**config.mk**
```make
export PLATFORM = ihp-sg13g2
export DESIGN_NAME = bridge_cmd_mailbox
export DESIGN_NICKNAME = d
export VERILOG_FILES = /design/src/rtl/bridge_cmd_mailbox.sv
export SDC_FILE = /design/constraint.sdc
export NUM_CORES = 2
export LEC_CHECK = 0
export ABC_AREA = 1
export ABC_CLOCK_PERIOD_IN_PS = 1700
export BUFFER_PORTS_ARGS = -buffer_cell sg13g2_buf_2
export CORE_MARGIN = 20
export CORE_UTILIZATION = 56
export DETAILED_ROUTE_END_ITERATION = 12
export PLACE_DENSITY = 0.94
export SLEW_MARGIN = 20
export SYNTH_ARGS = -nofsm -noshare
export SYNTH_HDL_FRONTEND = slang
export SYNTH_SLANG_ARGS = --single-unit
```
**constraint.sdc**
```tcl
create_clock -name clk -period 1.7 [get_ports clk]
set_input_delay 0 -clock clk [delete_from_list [all_inputs] [get_ports clk]]
set_output_delay 0 -clock clk [all_outputs]
set_load 0.02 [all_outputs]
```
**src/rtl/bridge_cmd_mailbox.sv**
```systemverilog
// bridge_cmd_mailbox: host/core command handshake mailbox with parameter/response files on the APF bridge bus
// Optional core command timeout is built when BRIDGE_CMD_TIMEOUT_EN is defined.
module bridge_cmd_mailbox #(
   parameter int          N_PARAM_WORDS     = 4,
   parameter logic [26:0] HOST_PARAM_OFFSET = 27'h0010000,
   parameter logic [26:0] HOST_RESP_OFFSET  = 27'h0010040,
   parameter logic [26:0] CORE_PARAM_OFFSET = 27'h0010080,
   parameter logic [26:0] CORE_RESP_OFFSET  = 27'h00100C0,
   parameter int          TIMEOUT_CYCLES    = 74_000_000
) (
   input  logic                        clk,
   input  logic                        reset_n,
   input  logic                        bridge_endian_little,
   input  logic [26:0]                 bridge_addr,
   input  logic                        bridge_wr,
   input  logic                        bridge_rd,
   input  logic [31:0]                 bridge_wr_data,
   output logic [31:0]                 bridge_rd_data,
   output logic                        host_valid,
   output logic [15:0]                 host_word,
   output logic [N_PARAM_WORDS*32-1:0] host_param,
   input  logic                        host_ack,
   input  logic [15:0]                 host_progress,
   input  logic                        host_done,
   input  logic [15:0]                 host_result,
   input  logic [N_PARAM_WORDS*32-1:0] host_response,
   input  logic                        core_valid,
   input  logic [15:0]                 core_word,
   input  logic [N_PARAM_WORDS*32-1:0] core_param,
   output logic                        core_ack,
   output logic                        core_done,
   output logic [15:0]                 core_result,
   output logic [N_PARAM_WORDS*32-1:0] core_response
);
   localparam logic [1:0]  H_IDLE = 2'd0, H_REQ = 2'd1, H_BUSY = 2'd2;
   localparam logic        C_IDLE = 1'b0, C_POSTED = 1'b1;
   localparam logic [15:0] MAGIC_CMD = 16'h434D, MAGIC_BUSY = 16'h6275, MAGIC_OK = 16'h6F6B;
   localparam int          IW = (N_PARAM_WORDS > 1) ? $clog2(N_PARAM_WORDS) : 1;

   // bytes are swapped within each 16-bit half, so command/magic halves keep their position
   function automatic logic [31:0] swap16(input logic [31:0] d);
      return {d[23:16], d[31:24], d[7:0], d[15:8]};
   endfunction

   function automatic logic in_win(input logic [26:0] d);
      return d[26:6] == 21'd0 && 32'(d[5:2]) < N_PARAM_WORDS;
   endfunction

   logic [1:0]                         h_state;
   logic [31:0]                        status;
   logic [N_PARAM_WORDS-1:0][31:0]     hp_q, hr_q, cp_q, cr_q, co_q;
   logic                               c_state;
   logic [31:0]                        c_reg;
   logic [31:0]                        wdata, rd_mux;
   logic [26:0]                        hp_d, hr_d, cp_d, cr_d;
   logic                               hp_hit, hr_hit, cp_hit, cr_hit;
   logic [IW-1:0]                      hp_i, hr_i, cp_i, cr_i;
   logic                               cmd_wr, ok_wr, timeout_hit;

   assign wdata  = bridge_endian_little ? swap16(bridge_wr_data) : bridge_wr_data;
   assign hp_d   = bridge_addr - HOST_PARAM_OFFSET;
   assign hr_d   = bridge_addr - HOST_RESP_OFFSET;
   assign cp_d   = bridge_addr - CORE_PARAM_OFFSET;
   assign cr_d   = bridge_addr - CORE_RESP_OFFSET;
   assign hp_hit = in_win(hp_d);
   assign hr_hit = in_win(hr_d);
   assign cp_hit = in_win(cp_d);
   assign cr_hit = in_win(cr_d);
   assign hp_i   = hp_d[IW+1:2];
   assign hr_i   = hr_d[IW+1:2];
   assign cp_i   = cp_d[IW+1:2];
   assign cr_i   = cr_d[IW+1:2];
   assign cmd_wr = bridge_wr && bridge_addr == 27'h0000 && wdata[31:16] == MAGIC_CMD;
   assign ok_wr  = bridge_wr && bridge_addr == 27'h1000 && wdata[31:16] == MAGIC_OK;

   assign host_valid    = h_state == H_REQ;
   assign host_param    = hp_q;
   assign core_response = co_q;

   always_ff @(posedge clk or negedge reset_n) begin
      if (!reset_n) begin
         h_state   <= H_IDLE;
         status    <= '0;
         host_word <= '0;
         hp_q      <= '0;
         hr_q      <= '0;
      end else if (h_state == H_IDLE) begin
         if (cmd_wr) begin
            host_word <= wdata[15:0];
            status    <= {MAGIC_BUSY, 16'h0000};
            h_state   <= H_REQ;
         end
         if (bridge_wr && hp_hit) hp_q[hp_i] <= wdata;
      end else if (host_done && (h_state == H_BUSY || host_ack)) begin
         status  <= {MAGIC_OK, host_result};
         hr_q    <= host_response;
         h_state <= H_IDLE;
      end else if (h_state == H_BUSY) begin
         status <= {MAGIC_BUSY, host_progress};
      end else if (host_ack) begin
         h_state <= H_BUSY;
      end
   end

`ifdef BRIDGE_CMD_TIMEOUT_EN
   logic [31:0] cnt;
   assign timeout_hit = c_state == C_POSTED && cnt == 32'(TIMEOUT_CYCLES - 1);
   always_ff @(posedge clk or negedge reset_n) begin
      if (!reset_n) cnt <= '0;
      else cnt <= (c_state == C_POSTED && !timeout_hit) ? cnt + 32'd1 : 32'd0;
   end
`else
   localparam int unused_timeout = TIMEOUT_CYCLES;
   assign timeout_hit = 1'b0;
`endif

   always_ff @(posedge clk or negedge reset_n) begin
      if (!reset_n) begin
         c_state     <= C_IDLE;
         c_reg       <= '0;
         cp_q        <= '0;
         cr_q        <= '0;
         co_q        <= '0;
         core_ack    <= 1'b0;
         core_done   <= 1'b0;
         core_result <= '0;
      end else begin
         core_ack  <= 1'b0;
         core_done <= 1'b0;
         if (c_state == C_IDLE) begin
            if (core_valid) begin
               cp_q     <= core_param;
               c_reg    <= {MAGIC_CMD, core_word};
               core_ack <= 1'b1;
               c_state  <= C_POSTED;
            end
         end else begin
            if (bridge_wr && cr_hit) cr_q[cr_i] <= wdata;
            if (timeout_hit) begin
               core_done   <= 1'b1;
               core_result <= 16'hFFFF;
               co_q        <= '0;
               c_reg       <= '0;
               c_state     <= C_IDLE;
            end else if (ok_wr) begin
               core_done   <= 1'b1;
               core_result <= wdata[15:0];
               co_q        <= cr_q;
               c_reg       <= '0;
               c_state     <= C_IDLE;
            end
         end
      end
   end

   assign rd_mux = bridge_addr == 27'h0000 ? status :
                   bridge_addr == 27'h0004 ? {5'd0, HOST_PARAM_OFFSET} :
                   bridge_addr == 27'h0008 ? {5'd0, HOST_RESP_OFFSET} :
                   bridge_addr == 27'h1000 ? c_reg :
                   bridge_addr == 27'h1004 ? {5'd0, CORE_PARAM_OFFSET} :
                   bridge_addr == 27'h1008 ? {5'd0, CORE_RESP_OFFSET} :
                   hp_hit ? hp_q[hp_i] :
                   hr_hit ? hr_q[hr_i] :
                   cp_hit ? cp_q[cp_i] :
                   cr_hit ? cr_q[cr_i] : 32'hFFFF_FFFF;

   always_ff @(posedge clk or negedge reset_n) begin
      if (!reset_n) bridge_rd_data <= '0;
      else if (bridge_rd) bridge_rd_data <= bridge_endian_little ? swap16(rd_mux) : rd_mux;
   end
endmodule

```
# After elaboration in Yosys (flattened, before gate mapping)
# Index checks and enable logic that the tools add are counted.
# classes
add_sub_neg	4
n_lt_le_gt_ge	10
n_eq_ne	12
muxes	44
bitwise	2
n_reduce_logical	32
# op_table
op	n
$mux 32	25
$bmux 32 s2	4
$bwmux 128	2
$demux 32 s2	2
$sub 27x17->27 const B	4
$logic_not 21->1	4
$eq 27x13->1 const B	3
$eq 16x15->1 const B	2
$eq 27x3->1 const B	1
$eq 27x4->1 const B	1
$logic_not 27->1	1
$lt 4x3->1 const B	4
$reduce_and 2->1	8
$logic_and 1x1->1	13
$lt 2x3->1 const B	4
$mux 2	5
$mux 1	6
$reduce_bool 3->1	2
$ge 2x1->1 const B	2
$ne 3x2->1 const B	1
$reduce_and 3->1	1
$eq 2x1->1 const B	1
$eq 2x2->1 const B	1
$logic_not 2->1	1
5 further kinds	6
# totals
ff_bits	773
input_bits	371
out_inout_bits	323
word_cells	133

# Depth between registers and ports, before layout
# depth
word_depth	14
ltp_mapped	19
ltp_nobuf	16

# Worst setup path before layout
# OpenSTA, ideal clock, no wires.
# synth_path
path_type	input to register
startpoint	input port bridge_addr[6]
endpoint	register co_q (netlist bit core_response[0])
setup_time_ps	119
arrival_time_ps	1126
required_ps	1581
setup_slack_ps	455
cell_stages	12
n_path_buf	5
cell_sequence	buf_4 -> nor3_1 -> nand3_1 -> nor2_2 -> nand3_1 -> nor2_2 -> buf_8 -> nand2_1 -> buf_4 -> buf_8 -> buf_8 -> mux2_1
# synth_via
elab_chain_cells	4
# synth_lines
element	line_no	text
start, declared	14	input logic [26:0] bridge_addr,
$eq 27x13->1	74	assign ok_wr = bridge_wr && bridge_addr == 27'h1000 && wdata[31:16] == MAGIC_OK;
$logic_and 1x1->1 (2 in series)	74	
$reduce_and 2->1 (no line)	--	
end signal, assigned	148	co_q <= cr_q;
end, declared	51	logic [N_PARAM_WORDS-1:0][31:0] hp_q, hr_q, cp_q, cr_q, co_q;
# No other way between the ends.
# A chain may end at the register's enable or synchronous reset.

# Final worst setup path
# layout_path
startpoint	input port bridge_addr[2]
endpoint	register bridge_rd_data[20]
# layout_via
elab_chain_cells	14
word_cells_on_any_way	41
cone_classes	add/sub (4); order compare (4); eq/ne (5); mux (19); reduce/logical (9)
# layout_lines
element	line_no	text
$sub 27x17->27	64	assign cr_d = bridge_addr - CORE_RESP_OFFSET;
$lt 4x3->1 (tied with other cells)	46	return d[26:6] == 21'd0 && 32'(d[5:2]) < N_PARAM_WORDS;
$logic_and 1x1->1 / $mux 32 (equally long branches)	46, 165	
$mux 32	165	cr_hit ? cr_q[cr_i] : 32'hFFFF_FFFF;
$mux 32	164	cp_hit ? cp_q[cp_i] :
$mux 32	163	hr_hit ? hr_q[hr_i] :
$mux 32	162	hp_hit ? hp_q[hp_i] :
$mux 32	161	bridge_addr == 27'h1008 ? {5'd0, CORE_RESP_OFFSET} :
$mux 32	160	bridge_addr == 27'h1004 ? {5'd0, CORE_PARAM_OFFSET} :
$mux 32	159	bridge_addr == 27'h1000 ? c_reg :
$mux 32	158	bridge_addr == 27'h0008 ? {5'd0, HOST_RESP_OFFSET} :
$mux 32	157	bridge_addr == 27'h0004 ? {5'd0, HOST_PARAM_OFFSET} :
$mux 32 *	156	assign rd_mux = bridge_addr == 27'h0000 ? status :
$mux 32 *	169	else if (bridge_rd) bridge_rd_data <= bridge_endian_little ? swap16(rd_mux) : rd_mux;
end signal, assigned	169	
end, declared	18	output logic [31:0] bridge_rd_data,
# Mark *: on every way between the ends. The rest lies on a longest branch, timed or not. The select of a mux whose other input is x is not followed.

==> impl_results.md <==
* Filler cell count at 3822
* Die W at 374.7 um
* Multi-input gate area at 22050 sq um
* Path type of the worst setup path: primary input to register
* Switch Pwr at 0.007996 W
* Area leader, netlist: dfrbpq_1
* Main synth FF type: dfrbpq_1
* Worst hold slack at 0.09340 ns
* Commonest cells post-synth: nand2_1, dfrbpq_1, o21ai_1
* Cell count after synthesis at 3436
* Share of Yosys cell area claimed by the top area cell type at 0.5817
* Post-DP HPWL at 161.0 mm
* CP endpoint kind: register
* DRT iter0 DRCs at 4985
* # setup viols final at 2
* Clock power frac at 0.362
* Flop pwr share at 0.574
* Most frequent cell after synthesis: nand2_1
* P&R area growth vs syn at 30.86%
* Max-fanout violation count at 1
* WL/cell at 50.59 um
* Final hold violations at 0
* Initial antenna violation count at 1
* First-pass GRT wire length at 337.1 mm
* Diode count at 0
* Leakage power at 2592 nW
* Max cap viols at 0
* # rows at 87
* Arr. time, crit path at 1.89 ns
* Post-route setup slack at -0.005119 ns
* Starting Density at 0.5703
* Max_slew headroom at 0.6761
* Worst-path fanout max at 8
* Final net count at 5284
* CP cell instances: buf_2 -> nor2_1 -> buf_4 -> buf_2 -> buf_2 -> buf_2 -> buf_1 -> a22oi_1 -> nand3_1 -> nand3_1 -> nand2_1 -> nor2_1 -> o21ai_1
* Slowest stage delay, CP at 0.21 ns
* Via density at 7.737
* Wirelength, routed at 248.6 mm
* Worst-margin pin slew at 0.8122 ns
* RD Place Congestion at 0.6466
* DRC at 0
* Post-DRT Antenna Nets at 0
* Fmax at 586.5 MHz
* Detailed Routing Iterations Pass 1 at 7
* Clock Latency Late Sink at 0.36 ns
* Int Pwr at 0.03542 W
* Critical path's top delay family: buffers and inverters
* RSZ-0062 raised after global routing: false
* CTS buffer count at 111
* Tot Pwr at 0.04341 W
* Final Cycle Share at 1.003
* Tapcells at 0
* Core Region at 110000 sq um
* Crit start category: primary input
* Cell Area, Synth at 62750 sq um
* Die area at 140400 sq um
* Number of synthesized register bits at 745
* Overall via count from detail_route at 38025
* Syn nets at 3807
* Sum Neg Setup Slack at -0.007949 ns
* I/O Pins at 694
* Status: finished with violations
* CTS tree: built
* GRT Total Usage at 0.2204
* Tmin final at 1.705 ns
* PD cells at 528.7 nW/um^2
* Worst vdd ir at 12.82 mV
* Hold crit path type: primary input to register
* Top cells by area, synth: dfrbpq_1, nand2_1, mux2_1
* Sw frac at 0.1842
* CP Buf/Inv Count at 6
* # port buffers at 693
* Share of layout cells above drive strength 1 at 0.2232
* Register area at 36500 sq um
* Largest net degree at the start of global routing at 17
* Slowest-stage cell, CP: nand3_1
* Worst Clk Skew at 0.01683 ns
* Seq/Total Area, Yosys at 0.5817
* Clock-pin slew on the worst setup and hold paths at 0.03 ns
* Clock Tree Root: buf_16
* Synthesized area per cell at 18.26 sq um
* Post-synth cell types at 32
* Logic pwr share at 0.064
* Deepest clock path buffer count at 3
* CP Data Required Time at 1.88 ns
* CTS sink count at 745
* Slew Viols, Final at 0
* Grt ovf at 0
* Htree depth at 4
* Vias in the first global route at 35168
* Synthesis Warnings at 1
* R2R Setup Slk at 0.08 ns
* Failing checks: fanout limit, setup timing
* Worst path most repeated cell: buf_2
* Post-CTS Setup Repair Bufs at 0
* Die H at 374.7 um
==> power groups by stage <==
stage               Combinational [W]  Clock, W  Sequential [W]
finish                        0.00278    0.0157          0.0249
global route                  0.00284    0.0160          0.0249
CTS                           0.00248    0.0149          0.0248
detailed placement            0.00195         0          0.0249
global placement              0.00186         0          0.0249
floorplan                    0.000833         0          0.0248
==> metrics by stage <==
| stage | std cells | util | instance area [sq um] | setup WS [ns] |
|---|---|---|---|---|
| floorplan | 3436 | - | 62750 | 0.4552 |
| global placement | 4487 | 0.6525 | 71790 | -0.1206 |
| detailed placement | 4489 | 0.6526 | 71810 | -0.2081 |
| CTS | 4915 | 0.7459 | 82060 | 0.01252 |
| global route | 4915 | 0.7463 | 82110 | 0.003446 |
| finish | 4915 | 0.7463 | 82110 | -0.005119 |
==> worst paths after layout <==
kind                                           end  cells past startpoint          startpoint
worst max-delay path            bridge_rd_data[20]                     13      bridge_addr[2]
worst min-delay path                host_param[90]                      4  bridge_wr_data[18]
worst max register to register            hr_q[30]                     10          h_state[1]
worst min register to register          status[29]                      1          status[29]
max in group asynchronous                 hr_q[66]                      5             reset_n
min in group asynchronous                 cr_q[13]                      2             reset_n
==> repair_timing <==
action,CTS,global route
setup endpoints to repair,0,11
hold buffers,311,0
gates resized for setup,0,16
hold endpoints to repair,300,0
==> routing by layer <==
metal	routed length, um	part of all wire	track usage	vias to the layer above
Metal1	-	-	-	15197
Metal2	98060	0.39	0.4915	18028
Metal3	94260	0.38	0.2977	4478
Metal4	53810	0.22	0.1218	322
Metal5	2496	0.010	0.002999	-
==> final cells by class <==
type	instances	area share
flip-flops and latches	745	0.4445
multi-input cells	2245	0.2685
repair buffers	1638	0.2121
clock buffers	114	0.06297
inverters	172	0.01195
clock inverters	1	0.00006629
==> worst reg2reg max path, stage by stage (launching register included) <==
cell	delay, ns
dfrbpq_1	0.19
inv_1	0.05
o21ai_1	0.11
nand2_2	0.09
nor2_2	0.08
buf_8	0.11
buf_2	0.14
buf_2	0.11
buf_1	0.22
buf_1	0.17
mux2_1	0.22
==> placed cells by master (no fill, tap or decap) <==
| master | count |
|---|---|
| nor2b_1 | 19 |
| buf_8 | 41 |
| a21o_1 | 2 |
| nand4_1 | 28 |
| nor2b_2 | 3 |
| buf_16 | 117 |
| o21ai_1 | 500 |
| nor4_2 | 1 |
| dlygate4sd3_1 | 311 |
| inv_1 | 158 |
| xnor2_1 | 2 |
| nand2b_1 | 28 |
| nor4_1 | 14 |
| nand2_1 | 749 |
| inv_4 | 5 |
| nor3_1 | 12 |
| nand2b_2 | 2 |
| a221oi_1 | 1 |
| buf_1 | 413 |
| inv_2 | 10 |
| nand3b_1 | 1 |
| buf_2 | 807 |
| a21oi_1 | 12 |
| nor3_2 | 8 |
| nor2_2 | 22 |
| nor2_1 | 142 |
| dfrbpq_1 | 745 |
| nand3_1 | 185 |
| a22oi_1 | 173 |
| and2_1 | 24 |
| nand2_2 | 18 |
| buf_4 | 63 |
| mux2_1 | 299 |
==> cell families (layout without fill, tap and decap cells) <==
family / Yosys count / after routing / share of synthesized area
and+or+nand+nor: 1256 / 1256 / 0.1592
xor gates and xnor gates: 2 / 2 / 0.0004627
buffers and inverters: 446 / 1925 / 0.06761
DFF: 745 / 745 / 0.5817
muxes: 299 / 299 / 0.08646
AOI/OAI and AO/OA: 688 / 688 / 0.1046
Note: power is estimated with default switching activity, not from simulation.
